--- src/rtl/nibble_deserializer.sv ---
// nibble_deserializer: serial-to-parallel word assembler with a 2-entry
// first-word-fall-through output FIFO, frame resync on sof, and optional
// per-word even parity.
// Optional feature macro: PARITY_EN (adds one even-parity slot after each word).

module nibble_deserializer #(
   parameter int unsigned DATA_W    = 4,
   parameter bit          MSB_FIRST = 1'b1
) (
   input  logic              clk,
   input  logic              rst_n,
   input  logic              bit_valid,
   input  logic              bit_in,
   input  logic              sof,
   output logic              bit_ready,
   output logic [DATA_W-1:0] data_out,
   output logic              data_valid,
   input  logic              data_ready,
   output logic              frame_err,
   output logic              parity_err
);

`ifdef PARITY_EN
   localparam int unsigned Slots = DATA_W + 1;
`else
   localparam int unsigned Slots = DATA_W;
`endif
   localparam int unsigned CntW = $clog2(Slots + 1);

   // Assembly state
   logic [DATA_W-1:0] shift_q, shift_d;
   logic [CntW-1:0]   cnt_q, cnt_d;
   logic              frame_err_q, frame_err_d;
   logic              parity_err_q, parity_err_d;

   // FIFO state
   logic [DATA_W-1:0] mem_q [2];
   logic [DATA_W-1:0] mem_d [2];
   logic              wr_ptr_q, wr_ptr_d;
   logic              rd_ptr_q, rd_ptr_d;
   logic [1:0]        occ_q, occ_d;

   logic              accept;
   logic              push;
   logic              pop;
   logic [DATA_W-1:0] push_word;
   logic [DATA_W-1:0] shifted;
   logic [CntW-1:0]   idx;

   assign bit_ready  = (occ_q != 2'd2);
   assign data_valid = (occ_q != 2'd0);
   assign data_out   = mem_q[rd_ptr_q];
   assign frame_err  = frame_err_q;
   assign parity_err = parity_err_q;

   assign accept = bit_valid && bit_ready;
   assign pop    = data_valid && data_ready;

   // Bit assembly: shift, count slots, detect word completion and framing errors
   always_comb begin
      shift_d      = shift_q;
      cnt_d        = cnt_q;
      frame_err_d  = 1'b0;
      parity_err_d = 1'b0;
      push         = 1'b0;
      // sof forces this bit to be slot 0 of a fresh word
      idx          = sof ? '0 : cnt_q;
      if (MSB_FIRST) begin
         shifted = {shift_q[DATA_W-2:0], bit_in};
      end else begin
         shifted = {bit_in, shift_q[DATA_W-1:1]};
      end
      push_word = shifted;

      if (accept) begin
         if (sof && (cnt_q != '0)) begin
            frame_err_d = 1'b1;
         end
         if (idx == CntW'(Slots - 1)) begin
            cnt_d = '0;
`ifdef PARITY_EN
            // Parity slot: shift_q already holds exactly the data bits
            if (((^shift_q) ^ bit_in) != 1'b0) begin
               parity_err_d = 1'b1;
            end else begin
               push      = 1'b1;
               push_word = shift_q;
            end
`else
            push    = 1'b1;
            shift_d = shifted;
`endif
         end else begin
            cnt_d   = idx + CntW'(1);
            shift_d = shifted;
         end
      end
   end

   // FIFO next state: registered push, fall-through head, mod-2 pointers
   always_comb begin
      mem_d    = mem_q;
      wr_ptr_d = wr_ptr_q;
      rd_ptr_d = rd_ptr_q;
      occ_d    = occ_q;
      if (push) begin
         mem_d[wr_ptr_q] = push_word;
         wr_ptr_d        = ~wr_ptr_q;
      end
      if (pop) begin
         rd_ptr_d = ~rd_ptr_q;
      end
      case ({push, pop})
         2'b10:   occ_d = occ_q + 2'd1;
         2'b01:   occ_d = occ_q - 2'd1;
         default: occ_d = occ_q;
      endcase
   end

   // State registers
   always_ff @(posedge clk or negedge rst_n) begin
      if (!rst_n) begin
         shift_q      <= '0;
         cnt_q        <= '0;
         frame_err_q  <= 1'b0;
         parity_err_q <= 1'b0;
         mem_q[0]     <= '0;
         mem_q[1]     <= '0;
         wr_ptr_q     <= 1'b0;
         rd_ptr_q     <= 1'b0;
         occ_q        <= 2'd0;
      end else begin
         shift_q      <= shift_d;
         cnt_q        <= cnt_d;
         frame_err_q  <= frame_err_d;
         parity_err_q <= parity_err_d;
         mem_q        <= mem_d;
         wr_ptr_q     <= wr_ptr_d;
         rd_ptr_q     <= rd_ptr_d;
         occ_q        <= occ_d;
      end
   end

endmodule

--- config.mk ---
export PLATFORM = asap7
export DESIGN_NAME = nibble_deserializer
export DESIGN_NICKNAME = d
export VERILOG_FILES = /design/src/rtl/nibble_deserializer.sv
export SDC_FILE = /design/constraint.sdc
export NUM_CORES = 1
export LEC_CHECK = 0
export BUFFER_PORTS_ARGS = -buffer_cell BUFx4_ASAP7_75t_R
export CORE_MARGIN = 0.75
export CORE_UTILIZATION = 48
export CORNER = TC
export CTS_CLUSTER_DIAMETER = 50
export DETAILED_ROUTE_END_ITERATION = 10
export PLACE_DENSITY = 0.72
export SLEW_MARGIN = 15
export SYNTH_ARGS = -nofsm -noshare
export SYNTH_HDL_FRONTEND = slang
export SYNTH_SLANG_ARGS = --single-unit
export TNS_END_PERCENT = 30
--- constraint.sdc ---
# times in ps, capacitances in fF
create_clock -name clk -period 210 [get_ports clk]
set_input_delay 63 -clock clk [delete_from_list [all_inputs] [get_ports clk]]
set_output_delay 63 -clock clk [all_outputs]
set_load 2 [all_outputs]
* Yosys cells after proc, flatten, opt, wreduce, memory -nomap -nowiden *
Cells that the tools add are included.

word-level totals
  bits in registers = 19
  bits of input ports = 6
  output and inout bits = 8
  word-level logic and storage cells = 42

operators by class
  add/subtract/negate cells = 3
  order comparisons = 3
  eq/ne operators = 4
  muxes and demuxes = 13
  bitwise gates (word level) = 4
  reductions and logical operators = 7

operators with widths
  operator                                                     number
  two-way mux 4 bit                                            4
  bitwise mux 8 bit                                            1
  two-way mux 3 bit                                            2
  demux 4 bit (select 1 bit)                                   1
  >= comparator 2 bit (second input constant)                  2
  logical AND 1 bit                                            4
  two-way mux 1 bit                                            4
  inverter 1 -> 2 bit                                          2
  one-hot mux 2 bit (2 select lines)                           1
  nonzero test 2 bit                                           2
  adder 3 x 1 -> 3 bit (second input constant)                 1
  == test 3 x 2 -> 1 bit (second input constant)               1
  nonzero test 3 bit                                           1
  adder 2 x 1 -> 2 bit (second input constant)                 1
  == test 2 x 1 -> 1 bit (second input constant)               1
  == test 2 bit (second input constant)                        1
  less-than comparator 2 x 1 -> 1 bit (second input constant)  1
  inequality test 2 bit (second input constant)                1
  inverter 1 bit                                               2
  subtractor 2 x 1 -> 2 bit (second input constant)            1

* Depth between registers and ports, before layout *
Gate-level depths: netlist of run 1.

  depth after elaboration = 6
  depth in mapped cells = 6
  depth with buffers taken out = 4

* Worst setup path before layout of run 1 *
Ideal clock, no wire load.

  path type = reg-to-reg
  from = register cnt_q[0]
  to = register occ_q[0]
  library setup time = 20.5 ps
  arrival = 194.5 ps
  data required time = 189.5 ps
  setup slack = -5.0 ps
  stages on the path, launching flop included = 6
  buffers on the path = 1
  period minus slack after synthesis = 215.0 ps
  cells stage by stage = DFFASRHQNx1 -> INVx1 -> OA211x2 -> BUFx6f -> NAND2x1 -> AO221x2

on the way
  longest elaborated chain between the ends = 6
  elaborated cells on any way between the ends = 8
  classes of those cells = 3 x eq/ne; 4 x mux; 1 x reduce/logical

RTL lines
  element                                                                          RTL line  text
  start, declared                                                                  32        logic [CntW-1:0] cnt_q, cnt_d;
  start signal, assigned                                                           134       cnt_q <= cnt_d;
  two-way mux 3 bit (*)                                                            67        idx = sof ? '0 : cnt_q;
  == test 3 x 2 -> 1 bit (*)                                                       79        if (idx == CntW'(Slots - 1)) begin
  two-way mux 1 bit (*)                                                            79
  two-way mux 1 bit (*)                                                            75        if (accept) begin
  == test 2 x 1 -> 1 bit / == test 2 bit (equally long branches)                   113       case ({push, pop})
  one-hot mux 2 bit (2 select lines) / nonzero test 2 bit (equally long branches)  --
  end signal, assigned                                                             131       occ_q <= 2'd0;
  end signal, assigned                                                             140       occ_q <= occ_d;
  end, declared                                                                    41        logic [1:0] occ_q, occ_d;

Mark *: on every way between the ends. The rest lies on a longest branch, timed or not.
A chain may end at the register's enable or synchronous reset.

* Final worst setup path of run 1 *
  from = register rd_ptr_q
  to = output data_out[2]

on the way
  longest elaborated chain between the ends = 4

RTL lines
  element                                               RTL line  text
  start, declared                                       40        logic rd_ptr_q, rd_ptr_d;
  start signal, assigned                                139       rd_ptr_q <= rd_ptr_d;
  inverter 1 -> 2 bit (implied by the code)             52        assign data_out = mem_q[rd_ptr_q];
  two-way mux 4 bit (implied by the code) (3 in a row)  52
  end, declared                                         16        output logic [DATA_W-1:0] data_out,

Every way passes these cells. The select of a mux whose other input is x is not followed.

==> reports/summary.txt, run 1 <==
========================================================================================================
Final Instance Area .......................................................................     20.0 um2
Number of top-level pins ..................................................................           14
Critical Path RT ..........................................................................       147 ps
CP startpoint kind ........................................................................         flop
Combinational cell fraction of total power ................................................        0.503
Final worst path period share .............................................................         1.24
Mapped Cells ..............................................................................          102
Number of vias per cell ...................................................................         5.64
Clock sink total ..........................................................................           19
Power Total ...............................................................................       442 uW
Pin count of the biggest net entering global routing ......................................           20
Clock group share of total power ..........................................................        0.118
Worst setup startpoint .................................................................... rd_ptr_q$_DFFE_PN0P_
Cell Pwr Density .......................................................................... 22000 nW/um2
Vertical die dimension ....................................................................      7.09 um
Wire per inst .............................................................................      1.38 um
Clock buffer depth ........................................................................            2
Die extent in x ...........................................................................      7.09 um
H-tree lvl count ..........................................................................            1
Effective utilization at floorplan ........................................................        0.499
Initial drt markers .......................................................................           19
FF+latch count, synth .....................................................................           19
First-pass GRT wire length ................................................................       452 um
CTS tree ..................................................................................        built
Synth-to-Final Area Change ................................................................        33.8%
Fillers ...................................................................................          166
Final Max Tran Viols ......................................................................            0
Least setup slack across all paths after layout ...........................................     -49.7 ps
M3 track demand over resource .............................................................        0.149
Hold-fix buffer count after cts ...........................................................            0
Destination of the worst register-to-register timing path ................................. mem_q[0]$_DFFE_PN0P_
Unrepaired setup endpoints after global routing ...........................................          yes
Net count of the finished layout ..........................................................          154
Skew-Pair Late Insertion Delay ............................................................        46 ps
Rows ......................................................................................           20
Hold Path Class ........................................................................... input pin to async pin
Diode insertion count for antenna repair ..................................................            0
GR Layer Usage M2 .........................................................................        0.159
Worst Setup End Kind ......................................................................   output pin
CTS Root Buffer Type ......................................................................        BUFx2
Number of violations of the max-capacitance limit .........................................            0
Global-route M4 utilization ...............................................................       0.0134
Worst Setup Slack post-DPL ................................................................     -19.4 ps
Most instantiated flip-flop cell in the synthesis netlist .................................  DFFASRHQNx1
CP max FO .................................................................................            5
Data arrival time at the worst-slack endpoint .............................................       197 ps
Switching share of power ..................................................................        0.343
Max Fclk ..................................................................................     3.85 GHz
Sequential fraction of the synthesis area .................................................        0.481
Total vias in the final route .............................................................         1055
Total congestion overflow after global routing ............................................            0
LEAKAGE ...................................................................................    0.0157 uW
Die area ..................................................................................     50.2 um2
Final count of negative-setup-slack endpoints .............................................           18
Mapped Avg Cell Area ......................................................................    0.147 um2
Std-Cell Core Area ........................................................................     30.0 um2
R2R depth .................................................................................            6
Global Route Usage Sum ....................................................................       0.0707
Layer with the highest usage ..............................................................           M2
Result of the run ......................................................................... complete, but fails checks
Final clock skew ..........................................................................      4.45 ps
Cell-internal power .......................................................................       290 uW
Summed instance area of the synthesized netlist ...........................................     15.0 um2
Synth warnings ............................................................................            1
Hold Worst Slack ..........................................................................      15.0 ps
Final RePlAce weighted congestion .........................................................        0.485
Fraction of layout cells with a size suffix above 1 .......................................        0.415
Util after Layout .........................................................................        0.667
# port buffers ............................................................................           12
Shortest clock period the worst path allows after layout ..................................       260 ps
Final wirelength ..........................................................................       258 um
Number of global-route vias before repair .................................................         1035
Cell Area, Placed .........................................................................     18.7 um2
DR DRC count ..............................................................................            0
Power spent charging and discharging nets .................................................       152 uW
Count of unique library cells instantiated by Yosys .......................................           23
Startpoint of the worst register-to-register path ......................................... occ_q[0]$_DFFE_PN0P_
HPWL reported at the end of detailed placement ............................................       197 um
Hold Fails Final Rpt ......................................................................            0
Failing checks ............................................................................ setup timing
Actual slew at the worst max-slew pin .....................................................      49.8 ps
Synth async-reset ratio ...................................................................         1.00
Post-detailed-route count of antenna-violating nets .......................................            0
Clock buffer count from CTS ...............................................................            3
Drt pass-1 iters ..........................................................................            2
Worst vdd ir ..............................................................................     11200 uV
Flop-to-flop setup slack ..................................................................       -21 ps
Relative slew slack .......................................................................        0.844
Leading cell types in the layout, fill and taps excluded .................................. 19 x DFFASRHQNx1, 19 x TIEHIx1, 13 x INVx1
Post-CTS clock slew at the launch and capture registers of the worst setup and hold paths .        33 ps
Sequential share of power .................................................................        0.379
Kind of critical path ..................................................................... flop to output pin
========================================================================================================
==> cell type report <==
cell class	instances	area, um2	area share
flip-flops and latches	19	7.20	0.359
multi-input cells	60	6.53	0.326
repair buffers	29	3.27	0.163
well taps	40	1.17	0.0582
tie cells	20	0.875	0.0436
inverters	15	0.714	0.0356
clock buffers	4	0.292	0.0145
==> cell families (layout without fill, tap and decap cells) <==
family	Yosys count	in the layout	synth area share
XOR/XNOR	3	3	0.0321
flip-flops	19	19	0.481
buffers and inverters	21	48	0.0905
AND/OR/NAND/NOR	29	29	0.179
AO/OA/AOI/OAI	28	28	0.212
other	2	20	0.00584
==> synth_stat cells, types with 3 or more instances <==
library cell,n,area share
NAND2x1,9,0.053
INVx1,14,0.041
AOI21x1,8,0.062
OR3x1,4,0.023
AO21x1,3,0.018
XNOR2x2,3,0.032
AND2x2,3,0.018
BUFx2,3,0.015
AND4x1,8,0.054
OA21x2,10,0.068
OA211x2,3,0.023
BUFx6f,3,0.029
DFFASRHQNx1,19,0.48
AND3x1,3,0.018
==> critical path, cell delays in order, from the launching register on <==
cell and delay (ps):
DFFASRHQNx1 71, BUFx6f 27, NAND2x1 10, OA21x2 25
BUFx6f 16
==> how the worst max path moves through the flow <==
stage	end	slack [ps]	cells past startpoint
global route	data_out[2]	-57	4
CTS	data_out[2]	-50	4
floorplan	occ_q[0]$_DFFE_PN0P_	-3	5
detailed placement	mem_q[7]$_DFFE_PN0P_	-19	6
finish	data_out[2]	-50	4
global placement	mem_q[5]$_DFFE_PN0P_	-15	6
==> flip-flops by register name (all words and copies together), names as in the netlist <==
name,cells
cnt_q,3
frame_err,1
mem_q,8
occ_q,2
rd_ptr_q,1
shift_q,3
wr_ptr_q,1
==> power by group through the flow <==
stage	Sequential (uW)	Combinational [uW]	Clock, uW
floorplan	170	129	0
global placement	169	187	0
detailed placement	170	190	0
CTS	168	223	52.1
global route	170	233	55.9
finish	167	222	52.2
==> what timing repair did <==
item | in CTS | in global routing
setup buffers | 4 | 0
gates cloned | 1 | 0
resized for setup | 20 | 2
pin swaps | 6 | 1
setup endpoints to repair | 19 | 20
==> through the flow <==
step                      cells  TNS [ps]
after floorplan             120     -5.41
after global placement      178      -132
after detailed placement    178      -153
after CTS                   187      -420
after global routing        187      -533
final                       187      -425
==> metal layers <==
metal  wire length (um)  share of wire  up-vias
M1                    -              -      414
M2                   97           0.38      578
M3                  137           0.53       50
M4                   16          0.062       13
M7                    0              0        -
M6                    0              0        0
M5                    7          0.027        0
(Power assumes the default switching activity.)
==> run 2, diff against run 1 <==
--- a/config.mk
+++ b/config.mk
@@ -12,6 +12,7 @@
 export CTS_CLUSTER_DIAMETER = 50
 export DETAILED_ROUTE_END_ITERATION = 10
 export PLACE_DENSITY = 0.72
+export RECOVER_POWER = 25
 export SLEW_MARGIN = 15
 export SYNTH_ARGS = -nofsm -noshare
 export SYNTH_HDL_FRONTEND = slang
==> run 2 against run 1 <==
  * The flow still finishes with violations (setup timing)
  * Die area unchanged
  * Non-clock buffer count unchanged
  * Power about the same
  * Sequential power about the same
  * Sequential share of layout area up 0.052 points
  * Critical path depth unchanged
  * Core utilization down 0.097 points
  * Clock power about the same
  * Final cell count unchanged
  * First-iteration DRC count unchanged
  * Combinational power about the same
  * Critical path type unchanged
  * Critical endpoint unchanged
  * Highest routed layer unchanged
==> reports/summary.txt, run 2 (same netlist as run 1, synthesis figures left out) <==
========================================================================================================
Result of the run ......................................................................... complete, but fails checks
Failing checks ............................................................................ setup timing
Number of global-route vias before repair .................................................         1035   unchanged
Global Route Usage Sum ....................................................................       0.0707   unchanged
# port buffers ............................................................................           12   unchanged
Net count of the finished layout ..........................................................          154   unchanged
Hold Path Class ........................................................................... input pin to async pin
Number of top-level pins ..................................................................           14   unchanged
CTS tree ..................................................................................        built
Leading cell types in the layout, fill and taps excluded .................................. 19 x DFFASRHQNx1, 19 x TIEHIx1, 13 x INVx1
CP max FO .................................................................................            5   unchanged
HPWL reported at the end of detailed placement ............................................       197 um   unchanged
Rows ......................................................................................           20   unchanged
Final clock skew ..........................................................................      4.45 ps   unchanged
Clock buffer depth ........................................................................            2   unchanged
Cell Pwr Density .......................................................................... 22100 nW/um2   +0.10%
Vertical die dimension ....................................................................      7.09 um   unchanged
Relative slew slack .......................................................................        0.736   -0.108
CP startpoint kind ........................................................................         flop
Final count of negative-setup-slack endpoints .............................................           18   unchanged
Post-detailed-route count of antenna-violating nets .......................................            0   unchanged
Util after Layout .........................................................................        0.667   -0.000971
Data arrival time at the worst-slack endpoint .............................................       197 ps   about the same
Number of violations of the max-capacitance limit .........................................            0   unchanged
Final Max Tran Viols ......................................................................            0   unchanged
Unrepaired setup endpoints after global routing ...........................................          yes
Clock buffer count from CTS ...............................................................            3   unchanged
Clock sink total ..........................................................................           19   unchanged
Hold-fix buffer count after cts ...........................................................            0   unchanged
Synth-to-Final Area Change ................................................................        33.6%
Diode insertion count for antenna repair ..................................................            0   unchanged
Fraction of layout cells with a size suffix above 1 .......................................        0.415   unchanged
Max Fclk ..................................................................................     3.85 GHz   unchanged
Worst Setup Slack post-DPL ................................................................     -19.4 ps   unchanged
Worst vdd ir ..............................................................................     11200 uV   about the same
Wire per inst .............................................................................      1.38 um   unchanged
Post-CTS clock slew at the launch and capture registers of the worst setup and hold paths .        33 ps   about the same
Shortest clock period the worst path allows after layout ..................................       260 ps   unchanged
LEAKAGE ...................................................................................    0.0156 uW   -0.33%
Total congestion overflow after global routing ............................................            0   unchanged
First-pass GRT wire length ................................................................       452 um   unchanged
Number of vias per cell ...................................................................         5.64   unchanged
Critical Path RT ..........................................................................       147 ps   about the same
DR DRC count ..............................................................................            0   unchanged
Final worst path period share .............................................................         1.24   unchanged
Die extent in x ...........................................................................      7.09 um   unchanged
Die area ..................................................................................     50.2 um2   unchanged
Area used by multi-input combinational logic ..............................................     6.53 um2   unchanged
Total vias in the final route .............................................................         1055   unchanged
Fillers ...................................................................................          166   unchanged
Final wirelength ..........................................................................       258 um   unchanged
Hold Fails Final Rpt ......................................................................            0   unchanged
Pin count of the biggest net entering global routing ......................................           20   unchanged
Actual slew at the worst max-slew pin .....................................................      84.4 ps   +34.6 ps
Least setup slack across all paths after layout ...........................................     -49.7 ps   unchanged
Effective utilization at floorplan ........................................................        0.499   unchanged
Worst Setup End Kind ......................................................................   output pin
Flip-flop count of the largest register, all copies and words added .......................            8   unchanged
Std-Cell Core Area ........................................................................     30.0 um2   unchanged
Skew-Pair Late Insertion Delay ............................................................        46 ps   about the same
H-tree lvl count ..........................................................................            1   unchanged
Final RePlAce weighted congestion .........................................................        0.485   unchanged
Initial drt markers .......................................................................           19   unchanged
Most flops, register ......................................................................        mem_q
Setup_tns .................................................................................      -425 ps   unchanged
Drt pass-1 iters ..........................................................................            2   unchanged
CTS Root Buffer Type ......................................................................        BUFx2
Largest registers ......................................................................... mem_q x8, cnt_q x3, shift_q x3
Kind of critical path ..................................................................... flop to output pin
Register cell area after layout ...........................................................     7.20 um2   unchanged
========================================================================================================
-- run 2: cell count changes in the layout (fill, tap and decap cells not counted) --
cell and change:
BUFx4 -1, BUFx2 +1
-- run 2: timing repair --
item | CTS | global route
setup buffers | 4 | 0
gates cloned | 1 | 0
gates resized for setup | 20 | 2
setup endpoints to repair | 19 | 20
pin swaps | 6 | 1
-- run 2: worst paths after layout --
| path | start | endpoint | slack [ps] | depth (start not counted) |
|---|---|---|---|---|
| worst min register to register | mem_q[2]$_DFFE_PN0P_ | mem_q[2]$_DFFE_PN0P_ | 57 | 1 |
| worst min-delay path | rst_n | cnt_q[0]$_DFFE_PN0P_ | 19 | 1 |
| worst max register to register | occ_q[0]$_DFFE_PN0P_ | mem_q[0]$_DFFE_PN0P_ | -21 | 6 |
| max in group asynchronous | rst_n | mem_q[6]$_DFFE_PN0P_ | 165 | 1 |
| worst max-delay path | rd_ptr_q$_DFFE_PN0P_ | data_out[2] | -50 | 4 |
| min in group clk | bit_in | shift_q[0]$_DFFE_PN0P_ | 44 | 2 |
-- run 2: cell type report --
cell class / instances / share of cell area
Sequential cell: 19 / 0.360
Timing Repair Buffer: 29 / 0.162
Multi-Input combinational cell: 60 / 0.326
Tie cell: 20 / 0.0437
Inverter: 15 / 0.0357
Tap cell: 40 / 0.0583
Clock buffer: 4 / 0.0146
-- run 2: critical path: stages, from the launching register on --
cell and delay (ps):
DFFASRHQNx1 71, BUFx6f 27, NAND2x1 10, OA21x2 25, BUFx6f 16
-- run 2: metal layers --
layer,wire (um),GRT usage
M7,0,0
M6,0,0
M5,7,0.0235
M4,16,0.0134
M3,137,0.149
M2,97,0.159
-- run 2: power by group --
part	total, uW	switching [uW]	internal, uW
Combinational	222	93.4	129
Sequential	167	25.6	142
Clock	52.2	32.8	19.5
Total	442	152	290
-- run 2: stage by stage --
stage          hold slack [ps]  total power (uW)  cell area (um2)  std cells
4_1_cts                   16.8               443             20.0        187
5_1_grt                   20.0               459             20.0        187
6_report                  19.0               442             20.0        187
3_5_place_dp              58.6               360             18.7        178
2_1_floorplan             41.8               299             15.8        120
3_3_place_gp              58.4               356             18.7        178
